===== config.mk =====
export PLATFORM = asap7
export DESIGN_NAME = wr_ctrl
export DESIGN_NICKNAME = d
export VERILOG_FILES = /design/src/rtl/matrix_pkg.sv /design/src/rtl/wr_ctrl.sv
export SDC_FILE = /design/constraint.sdc
export NUM_CORES = 1
export LEC_CHECK = 0
export BUFFER_PORTS_ARGS = -buffer_cell BUFx4_ASAP7_75t_R
export CORE_ASPECT_RATIO = 0.75
export CORE_MARGIN = 1.2
export CORE_UTILIZATION = 47
export CORNER = BC
export DETAILED_ROUTE_END_ITERATION = 7
export GPL_TIMING_DRIVEN = 0
export PLACE_DENSITY = 0.83
export SYNTH_ARGS = -nofsm -noshare
export SYNTH_HDL_FRONTEND = slang
export SYNTH_SLANG_ARGS = --single-unit

===== constraint.sdc =====
# times in ps, capacitances in fF
create_clock -name clk -period 300 [get_ports clk]
set_input_delay 45 -clock clk [delete_from_list [all_inputs] [get_ports clk]]
set_output_delay 45 -clock clk [all_outputs]
set_load 0.5 [all_outputs]

===== src/rtl/matrix_pkg.sv =====
// Shared constants and write-side state type for the matrix transpose buffer.
// Both the write and read controllers take their default frame geometry from here.
package matrix_pkg;

   localparam int DEF_ROW         = 64;
   localparam int DEF_CLO         = 2400;
   localparam int DEF_ADDR_WIDTH  = 18;
   localparam int DEF_DATA_WIDTH  = 32;
   localparam int FRAME_WORDS     = DEF_ROW * DEF_CLO;

   typedef enum logic [1:0] {
      FILL    = 2'd0,
      LAST    = 2'd1,
      CMD     = 2'd2,
      WAIT_RD = 2'd3
   } wr_state_t;

endpackage


===== src/rtl/wr_ctrl.sv =====
// Write-side controller of the transpose buffer: fills one ROW x CLO frame into RAM, then hands off to the reader.
// Optional completed-frame counter output enabled by defining WR_CTRL_FRAME_CNT_EN.
//
// state   | meaning
// FILL    | accepting stream words, writing sequential addresses
// LAST    | final word of the frame being written, stream stalled
// CMD     | rd_command high, frame fully in RAM
// WAIT_RD | stream stalled until the reader reports rd_finish
module wr_ctrl
   import matrix_pkg::*;
#(
   parameter int ADDR_WIDTH = DEF_ADDR_WIDTH,
   parameter int DATA_WIDTH = DEF_DATA_WIDTH,
   parameter int ROW        = DEF_ROW,
   parameter int CLO        = DEF_CLO
) (
   input  logic                  clk,
   input  logic                  rst_n,
   input  logic                  s_valid,
   input  logic [DATA_WIDTH-1:0] s_data,
   output logic                  s_ready,
   output logic                  wr_en,
   output logic [ADDR_WIDTH-1:0] wr_addr,
   output logic [DATA_WIDTH-1:0] wr_data,
   output logic                  rd_command,
`ifdef WR_CTRL_FRAME_CNT_EN
   output logic [15:0]           frame_cnt,
`endif
   input  logic                  rd_finish
);

   localparam logic [ADDR_WIDTH-1:0] LAST_ADDR = ADDR_WIDTH'(ROW * CLO - 1);

   wr_state_t             state;
   logic [ADDR_WIDTH-1:0] cnt;
   logic                  xfer;

   assign s_ready = (state == FILL);
   assign xfer    = s_valid && s_ready;

   always_ff @(posedge clk or negedge rst_n) begin
      if (!rst_n) begin
         state      <= FILL;
         cnt        <= '0;
         wr_en      <= 1'b0;
         wr_addr    <= '0;
         wr_data    <= '0;
         rd_command <= 1'b0;
`ifdef WR_CTRL_FRAME_CNT_EN
         frame_cnt  <= '0;
`endif
      end else begin
         wr_en      <= xfer;
         rd_command <= 1'b0;
         if (xfer) begin
            wr_addr <= cnt;
            wr_data <= s_data;
         end
         unique case (state)
            FILL: begin
               if (xfer) begin
                  // counter only wraps through the end-of-frame transition
                  if (cnt == LAST_ADDR) begin
                     cnt   <= '0;
                     state <= LAST;
                  end else begin
                     cnt <= cnt + 1'b1;
                  end
               end
            end
            LAST: begin
               state      <= CMD;
               rd_command <= 1'b1;
            end
            CMD: begin
               state <= WAIT_RD;
`ifdef WR_CTRL_FRAME_CNT_EN
               frame_cnt <= frame_cnt + 16'd1;
`endif
            end
            WAIT_RD: begin
               if (rd_finish) state <= FILL;
            end
            default: state <= FILL;
         endcase
      end
   end

endmodule


==> results_dict.tcl, run 1 <==
set metrics [dict create \
    whs_ps 8.327 \
    route.vias.total 3219 \
    synth_cell_type_count 23 \
    synth-compound-area-share 0.1209 \
    h-tree-depth 3 \
    cts_buffers 9 \
    syn2layout_area_growth_pct 33.82 \
    hold_path.class "input pin to register" \
    drive_gt1_frac 0.4034 \
    slew-limit-headroom 0.5507 \
    critPathLaunchType "register" \
    nNetsFinal 507 \
    critPathSlowestCell "DFFASRHQNx1" \
    grt_pass1_wl_um 1497 \
    wl_per_cell_um 1.704 \
    crit_required_ps 333 \
    ys.warnings.count 1 \
    cts_setup_buffers 0 \
    max_stage_delay_ps 58 \
    dp_hpwl_um 678.9 \
    grt_max_degree 73 \
    ys_async_sr_fraction 1.000 \
    synth_comb_area_leader "simple AND/OR/NAND/NOR gates" \
    fin_skew_ps 2.768 \
    place.gp.congestion 0.5420 \
    synth_area_leaders "DFFASRHQNx1 (59%), AND2x2 (6.4%), AO21x1 (5.7%), INVx1 (5.4%), OA21x2 (4.6%)" \
    yosys.area.top_type_share 0.5878 \
    ys_seq_elements 72 \
    path_cells "OR4x1, BUFx2, OR5x1, OR3x1, XOR2x2" \
    drc_errors 0 \
    worstPathArrival_ps 247 \
    fmaxAchievable_mhz 4680 \
    io_pins 89 \
    synth.most_common_cell "DFFASRHQNx1" \
    clk_pin_slew_ps 17 \
    ant_nets 0 \
    worstSkewPairLatency_ps 46 \
    crit_type "register to register" \
    cts_resized 0 \
    synth.avg_cell_area_um2 0.1543 \
    max_cap_violations 0 \
    crit_family "simple AND/OR/NAND/NOR gates" \
    crit_fanout 9 \
    syn_inst 301 \
    worstMarginPinSlew_ps 143.8 \
    wl_um 917 \
    dieHeight_um 11.01 \
    cts_tree "done" \
    grt.total_usage 0.07579 \
    cts_sinks 72 \
    viasPerCell 5.983 \
    cts-root-buf "BUFx4" \
    gr-total-overflow 0 \
    end_kind "register" \
    timing.final.hold_violations 0 \
    rows 31 \
    drt_iter0_markers 36 \
    coreArea_um2 95.37 \
    yosys.area.top_type "DFFASRHQNx1" \
    worst-path-buf-inv 1 \
    status "complete, no violations" \
    portBuffers 88 \
    syn_area_um2 46.44 \
    cellPowerDensity_mw_per_mm2 25820 \
    finalSetupViolCount 0 \
    synth-xor-area-share 0.04144 \
    p_leak_nw 32.83 \
    drt_first_pass_iters 4 \
    grt_pass1_vias 3085 \
    die_w_um 13.88 \
    ir_drop_v 0.005141 \
    p_total_mw 1.604 \
    finalSetupTns_ps 0 \
    rsz0062_at_grt "no" \
    finalCriticalPeriod_ps 213.7 \
    yosys.area_share.simple 0.1733 \
    fp.dieArea_um2 152.8 \
    postCtsHoldBufs 0 \
    ys_seq_area_frac 0.5878 \
    yosys-top-cells-count "DFFASRHQNx1 (72), INVx1 (57), AND2x2 (34)" \
    synth_fa_ha_area_frac 0 \
    clk_path_buf_depth 2 \
    period_share 0.7122 \
    nFillCells 496 \
    synth_ff_type "DFFASRHQNx1" \
    antenna_cells 0 \
    initial_core_util 0.4869 \
    slew_violations 0 \
]
[power breakdown]
part           internal (mW)  total [mW]  switching, mW  leakage (nW)
Clock                  0.131       0.260          0.129          1.43
Sequential             0.585       0.680         0.0949          8.61
Combinational          0.412       0.664          0.252          22.8
[layout by cell type (no fill, tap or decap), drive strengths merged, types with 9 or more instances in the layout]
cell         n
OR3          9
INV         61
TIEHI       72
AO21        30
NAND2       23
BUF        113
XOR2         9
OA21        21
AND2        34
DFFASRHQN   72
[stage by stage]
step / instance area [um2] / setup WS, ps / cells / util
floorplan: 49.54 / 98.41 / 372 / -
global placement: 60.33 / 91.15 / 522 / 0.6326
detailed placement: 60.33 / 89.31 / 522 / 0.6326
CTS: 62.14 / 85.89 / 538 / 0.6516
global route: 62.14 / 81.19 / 538 / 0.6516
finish: 62.14 / 86.35 / 538 / 0.6516
[sequential cells by signal, indices dropped and copies added, names as in the netlist]
name        count
wr_data        32
cnt            18
wr_addr        18
state           2
rd_command      1
wr_en           1
[routing by layer]
layer,vias up,GRT usage,wire length [um]
M1,1205,-,-
M2,1744,0.1723,347
M3,208,0.1446,438
M4,62,0.02630,88
M5,0,0.03026,43
M6,0,0,0
M7,-,0,0
[cell type report]
cell class | count | area [um2] | share of cell area
buffer | 13 | 1.021 | 0.01642
clock buffer | 12 | 1.502 | 0.02417
clock inverter | 4 | 0.3062 | 0.004927
inverter | 57 | 2.493 | 0.04012
multi-input combinational | 158 | 15.59 | 0.2508
sequential | 72 | 27.29 | 0.4392
tap | 62 | 1.808 | 0.02909
tie | 72 | 3.149 | 0.05068
timing repair buffer | 88 | 8.981 | 0.1445
[kinds of logic (layout without fill, tap and decap cells)]
kind of cell / after synthesis / in the layout
xor gates and xnor gates: 12 / 12
and+or+nand+nor: 88 / 88
DFF: 72 / 72
AOI/OAI and AO/OA: 58 / 58
buffers and inverters: 70 / 174
other: 1 / 72
[path summary, 6_finish.rpt]
kind	slack, ps	startpoint	depth (start not counted)	end
setup / recovery	86	cnt[0]$_DFFE_PN0P_	5	cnt[16]$_DFFE_PN0P_
hold / removal	8	rd_finish	2	state[0]$_DFFE_PN0P_
setup reg to reg	86	cnt[0]$_DFFE_PN0P_	5	cnt[16]$_DFFE_PN0P_
hold reg to reg	48	wr_data[26]$_DFFE_PN0P_	2	wr_data[26]$_DFFE_PN0P_
max in group asynchronous	244	rst_n	1	wr_data[5]$_DFFE_PN0P_
min in group asynchronous	15	rst_n	1	state[1]$_DFFE_PN0P_
Note: power is estimated with default switching activity, not from simulation.
==> run 2: changes to the inputs <==
ABC_AREA = 1   (was not set)
clock period = 210 ps   (was 300 ps; I/O delays follow)
==> results_dict.tcl, run 2 <==
set metrics [dict create \
    antenna_cells 0 \
    slew_violations 0 \
    end_kind "register" \
    grtUsagem4 0.02997 \
    reg_top3 "wr_data: 32 flops, cnt: 18 flops, wr_addr: 18 flops" \
    viasPerCell 5.728 \
    cellPowerDensity_mw_per_mm2 33060 \
    rows 32 \
    slew-limit-headroom 0.5619 \
    ys_async_sr_fraction 1.000 \
    synth_area_leaders "DFFASRHQNx1 (56%), AO21x1 (9.1%), AND2x2 (6.8%), NOR2x1 (6.6%), INVx1 (6.4%)" \
    rsz0062_at_grt "no" \
    drc_errors 0 \
    worstMarginPinSlew_ps 140.2 \
    gr-total-overflow 0 \
    p_leak_nw 32.90 \
    m3_usage 0.1444 \
    h-tree-depth 3 \
    syn_inst 335 \
    ir_drop_v 0.007103 \
    dieHeight_um 11.25 \
    wl_per_cell_um 1.609 \
    fp.dieArea_um2 159.6 \
    initial_core_util 0.4843 \
    nNetsFinal 570 \
    synth.avg_cell_area_um2 0.1464 \
    p_comb_frac 0.452 \
    path_cells "NOR2x2, NAND2x2, NOR2x2, NAND2x2, NOR2x2, NAND2x2, XOR2x1" \
    max_stage_delay_ps 58 \
    drt_iter0_markers 60 \
    hold_path.class "input pin to asynchronous set/reset pin" \
    power_frac_clock 0.164 \
    crit_type "register to register" \
    syn2layout_area_growth_pct 36.28 \
    final_cell_mix "BUFx4 (97), INVx1 (72), DFFASRHQNx1 (72), TIEHIx1 (72), AO21x1 (51)" \
    max_cap_violations 0 \
    route.vias.total 3454 \
    clk_pin_slew_ps 18 \
    multiInputGateArea_um2 17.73 \
    switching_share 0.3134 \
    die_w_um 14.19 \
    synth_cell_type_count 20 \
    final_common_cell "BUFx4" \
    cts_sinks 72 \
    fin_area_um2 66.82 \
    fin_skew_ps 3.168 \
    status "complete, no violations" \
    clk_path_buf_depth 2 \
    cts_buffers 9 \
    fmaxAchievable_mhz 5170 \
    nFillCells 529 \
    timing.final.hold_violations 0 \
    io_pins 89 \
    finalSetupViolCount 0 \
    ys_seq_elements 72 \
    worstSkewPairLatency_ps 47 \
    ys.warnings.count 1 \
    syn_area_um2 49.03 \
    drive_gt1_frac 0.3711 \
    grt_pass1_vias 3184 \
    portBuffers 88 \
    worstPathArrival_ps 227 \
    yosys.area.top_type_share 0.5566 \
    synth_ff_type "DFFASRHQNx1" \
    dp_hpwl_um 727 \
    largest_reg_flops 32 \
    p_int_mw 1.517 \
    drt_first_pass_iters 4 \
    use_m2 0.1649 \
    critPathLaunchType "register" \
    ys_seq_area_frac 0.5566 \
    wl_um 970 \
    crit_required_ps 243 \
    crit_fanout 6 \
    busiest_layer "M2" \
    cts_tree "done" \
    switchingPower_mw 0.6924 \
    place.gp.congestion 0.5317 \
    cts-root-buf "BUFx4" \
    regMostFlops "wr_data" \
    coreArea_um2 101.2 \
    seqCellArea_um2 27.29 \
    yosys.area.top_type "DFFASRHQNx1" \
    grt_pass1_wl_um 1507 \
    critPathSlowestCell "DFFASRHQNx1" \
    placed_cell_area_um2 62.99 \
    seqPwrFrac 0.385 \
    ant_nets 0 \
    grt_max_degree 73 \
    finalSetupTns_ps 0 \
    period_share 0.9211 \
    grt.total_usage 0.07513 \
    finalCriticalPeriod_ps 193.4 \
    yosys-top-cells-count "DFFASRHQNx1 (72), INVx1 (72), AO21x1 (51)" \
]
## run 2: changes by cell type in the layout (fill, tap and decap cells not counted), moves of 5 or more
cell and change:
AO21x1 +21, BUFx2 +28, INVx1 +15, NAND2x1 -9
NOR2x1 +36, NOR3x1 +5, OA21x2 -18, OR2x2 -6
OR3x1 -9, OR4x1 -5, OR5x1 -6
## run 2: final cells by class
type | instances | share of cell area
repair buffers | 117 | 0.1660
tie cells | 72 | 0.04713
multi-input cells | 179 | 0.2653
clock buffers | 12 | 0.02095
clock inverters | 4 | 0.004800
plain buffers | 11 | 0.01222
flip-flops and latches | 72 | 0.4085
well taps | 64 | 0.02793
inverters | 72 | 0.04713
## run 2: worst max-delay path: cells and delay by family, from the launching register on
family / cells / cell delay (ps)
DFF: 1 / 58
and+or+nand+nor: 6 / 102
xor gates and xnor gates: 1 / 17
## run 2: cells by family (layout without fill, tap and decap cells)
kind of cell	count (synthesis)	after routing	share of synthesized area
buffers and inverters	83	216	0.08088
AO/OA/AOI/OAI	64	64	0.1210
other	1	72	0.0008921
AND/OR/NAND/NOR	106	106	0.2108
XOR/XNOR	9	9	0.02974
flip-flops	72	72	0.5566
## run 2: power groups by stage
stage	clock network, mW	logic, mW	registers (mW)
2_1_floorplan	0	0.608	0.854
3_3_place_gp	0	0.975	0.862
3_5_place_dp	0	0.984	0.864
4_1_cts	0.364	0.990	0.851
5_1_grt	0.381	1.05	0.860
6_report	0.361	0.998	0.850
## run 2: timing repair
action,in CTS,in global routing
setup buffers,0,0
endpoints found under the hold margin,1,28
gates resized for setup,0,0
hold buffers,1,28
## run 2: worst paths after layout
check | from | endpoint | slack, ps | depth (start not counted)
worst min register to register | cnt[7]$_DFFE_PN0P_ | cnt[7]$_DFFE_PN0P_ | 45 | 1
worst min-delay path | rst_n | wr_data[9]$_DFFE_PN0P_ | 2 | 1
worst max register to register | cnt[0]$_DFFE_PN0P_ | cnt[15]$_DFFE_PN0P_ | 17 | 7
worst max-delay path | cnt[0]$_DFFE_PN0P_ | cnt[15]$_DFFE_PN0P_ | 17 | 7
max in group asynchronous | rst_n | wr_addr[7]$_DFFE_PN0P_ | 167 | 1
min in group clk | s_data[19] | wr_data[19]$_DFFE_PN0P_ | 3 | 2
## run 2: stage by stage
step	instances	util	hold WS, ps	setup WS, ps	power [mW]
2_1_floorplan	406	-	14.60	31.08	1.462
3_3_place_gp	558	0.6221	43.83	22.26	1.837
3_5_place_dp	558	0.6221	44.53	19.30	1.848
4_1_cts	575	0.6398	0.06316	16.70	2.205
5_1_grt	603	0.6600	0.06568	9.197	2.286
6_report	603	0.6600	2.309	16.56	2.209
## run 2: metal layers
layer	part of all wire	vias to the layer above	wire length (um)
M1	-	1323	-
M2	0.36	1856	353
M3	0.48	205	461
M4	0.094	70	91
M5	0.065	0	63
M6	0	0	0
M7	0	-	0
==> run 3: changes to the inputs <==
BUFFER_PORTS_ARGS = -buffer_cell BUFx2_ASAP7_75t_R   (was -buffer_cell BUFx4_ASAP7_75t_R)
==> results_dict.tcl, run 3 (same netlist as run 2, synthesis figures left out) <==
set metrics [dict create \
    cts_sinks 72 \
    dp_hpwl_um 722 \
    path_cells "NAND3x1, BUFx3, BUFx2, BUFx2, AO21x1" \
    clk_path_buf_depth 2 \
    crit_top_cell "BUFx2" \
    worstMarginPinSlew_ps 260.8 \
    portBuffers 88 \
    regMostFlops "wr_data" \
    cts-root-buf "BUFx4" \
    initial_core_util 0.4843 \
    crit_family "buffers and inverters" \
    die_w_um 14.19 \
    reg_top3 "wr_data: 32 flops, cnt: 18 flops, wr_addr: 18 flops" \
    crit_required_ps 242 \
    worstSkewPairLatency_ps 46 \
    end_kind "register" \
    crit_fanout 10 \
    drt_iter0_markers 48 \
    status "complete, no violations" \
    wl_um 971 \
    finalSetupViolCount 0 \
    crit_type "register to register" \
    period_share 0.9255 \
    ant_nets 0 \
    clk_pin_slew_ps 16 \
    p_leak_nw 30.31 \
    fp.dieArea_um2 159.6 \
    gr-total-overflow 0 \
    viasPerCell 5.670 \
    worst-path-buf-inv 3 \
    worstPathArrival_ps 226 \
    largest_reg_flops 32 \
    critPathLaunchType "register" \
    grt_pass1_vias 3429 \
    cts_tree "done" \
    fmaxAchievable_mhz 5145 \
    place.gp.congestion 0.5379 \
    io_pins 89 \
    finalCriticalPeriod_ps 194.4 \
    drive_gt1_frac 0.3745 \
    drc_errors 0 \
    rows 32 \
    syn2layout_area_growth_pct 31.52 \
    dieHeight_um 11.25 \
    h-tree-depth 3 \
    hold_path.class "input pin to register" \
    slew-limit-headroom 0.1850 \
    fin_skew_ps 2.950 \
    grt_max_degree 73 \
    route.vias.total 3436 \
    nNetsFinal 573 \
    max_cap_violations 0 \
    cts_buffers 9 \
    grt.total_usage 0.07717 \
    max_stage_delay_ps 54 \
    final_cells 606 \
    slew_violations 0 \
    finalSetupTns_ps 0 \
    rsz0062_at_grt "no" \
    final_cell_mix "BUFx2 (132), INVx1 (72), DFFASRHQNx1 (72), TIEHIx1 (72), AO21x1 (51)" \
    placed_cells 558 \
    antenna_cells 0 \
    nFillCells 525 \
    cellPowerDensity_mw_per_mm2 32480 \
    drt_first_pass_iters 4 \
    critPathSlowestCell "DFFASRHQNx1" \
    wl_per_cell_um 1.602 \
    ir_drop_v 0.006394 \
    timing.final.hold_violations 0 \
    cts_setup_buffers 0 \
    grt_pass1_wl_um 1580 \
    coreArea_um2 101.2 \
    final_common_cell "BUFx2" \
]
-- run 3: timing repair --
action,CTS,global route
gates resized for setup,0,0
hold buffers,32,0
hold endpoints to repair,32,0
-- run 3: area by class of cell --
| class | count | area, um2 | area share |
|---|---|---|---|
| multi-input combinational | 179 | 17.73 | 0.2749 |
| clock inverter | 2 | 0.1458 | 0.002261 |
| clock buffer | 14 | 1.589 | 0.02464 |
| sequential | 72 | 27.29 | 0.4232 |
| tap | 64 | 1.866 | 0.02894 |
| buffer | 11 | 0.8165 | 0.01266 |
| inverter | 72 | 3.149 | 0.04884 |
| timing repair buffer | 120 | 8.748 | 0.1357 |
| tie | 72 | 3.149 | 0.04884 |
-- run 3: per-layer routing --
| layer | up-vias | share of wire | global-route usage | wire length [um] |
|---|---|---|---|---|
| M1 | 1329 | - | - | - |
| M2 | 1830 | 0.37 | 0.1712 | 358 |
| M3 | 203 | 0.48 | 0.1523 | 464 |
| M4 | 74 | 0.082 | 0.02493 | 80 |
| M5 | 0 | 0.070 | 0.03117 | 68 |
| M6 | 0 | 0 | 0 | 0 |
| M7 | - | 0 | 0 | 0 |
-- run 3: worst paths after layout --
path,startpoint,end,slack (ps),cells past startpoint
max reg2reg,state[0]$_DFFE_PN0P_,wr_addr[16]$_DFFE_PN0P_,16,5
min in group asynchronous,rst_n,wr_data[12]$_DFFE_PN0P_,19,1
max in group asynchronous,rst_n,wr_addr[6]$_DFFE_PN0P_,126,1
min reg2reg,cnt[7]$_DFFE_PN0P_,cnt[7]$_DFFE_PN0P_,45,1
max,state[0]$_DFFE_PN0P_,wr_addr[16]$_DFFE_PN0P_,16,5
min,rd_finish,state[0]$_DFFE_PN0P_,4,4
-- run 3: stage by stage --
step	util	total power [mW]	worst slack [ps]	area [um2]	hold slack, ps
4_1_cts	0.6370	2.101	16.79	64.49	3.107
6_report	0.6370	2.094	15.64	64.49	4.166
3_5_place_dp	0.5968	1.735	19.35	60.42	44.50
5_1_grt	0.6370	2.170	9.554	64.49	3.758
3_3_place_gp	0.5968	1.722	21.99	60.42	43.89
2_1_floorplan	-	1.462	31.08	52.14	14.60
-- run 3: power breakdown --
part	switching (mW)	total [mW]	internal, mW
clock	0.175	0.357	0.183
sequential	0.0990	0.853	0.754
combinational	0.406	0.884	0.478
-- run 3: worst reg2reg max path: cells and delay by family, from the launching register on --
kind	cells	stage delay, ps
AND/OR/NAND/NOR	1	22
AO/OA/AOI/OAI	1	22
buffers and inverters	3	82
flip-flops	1	54
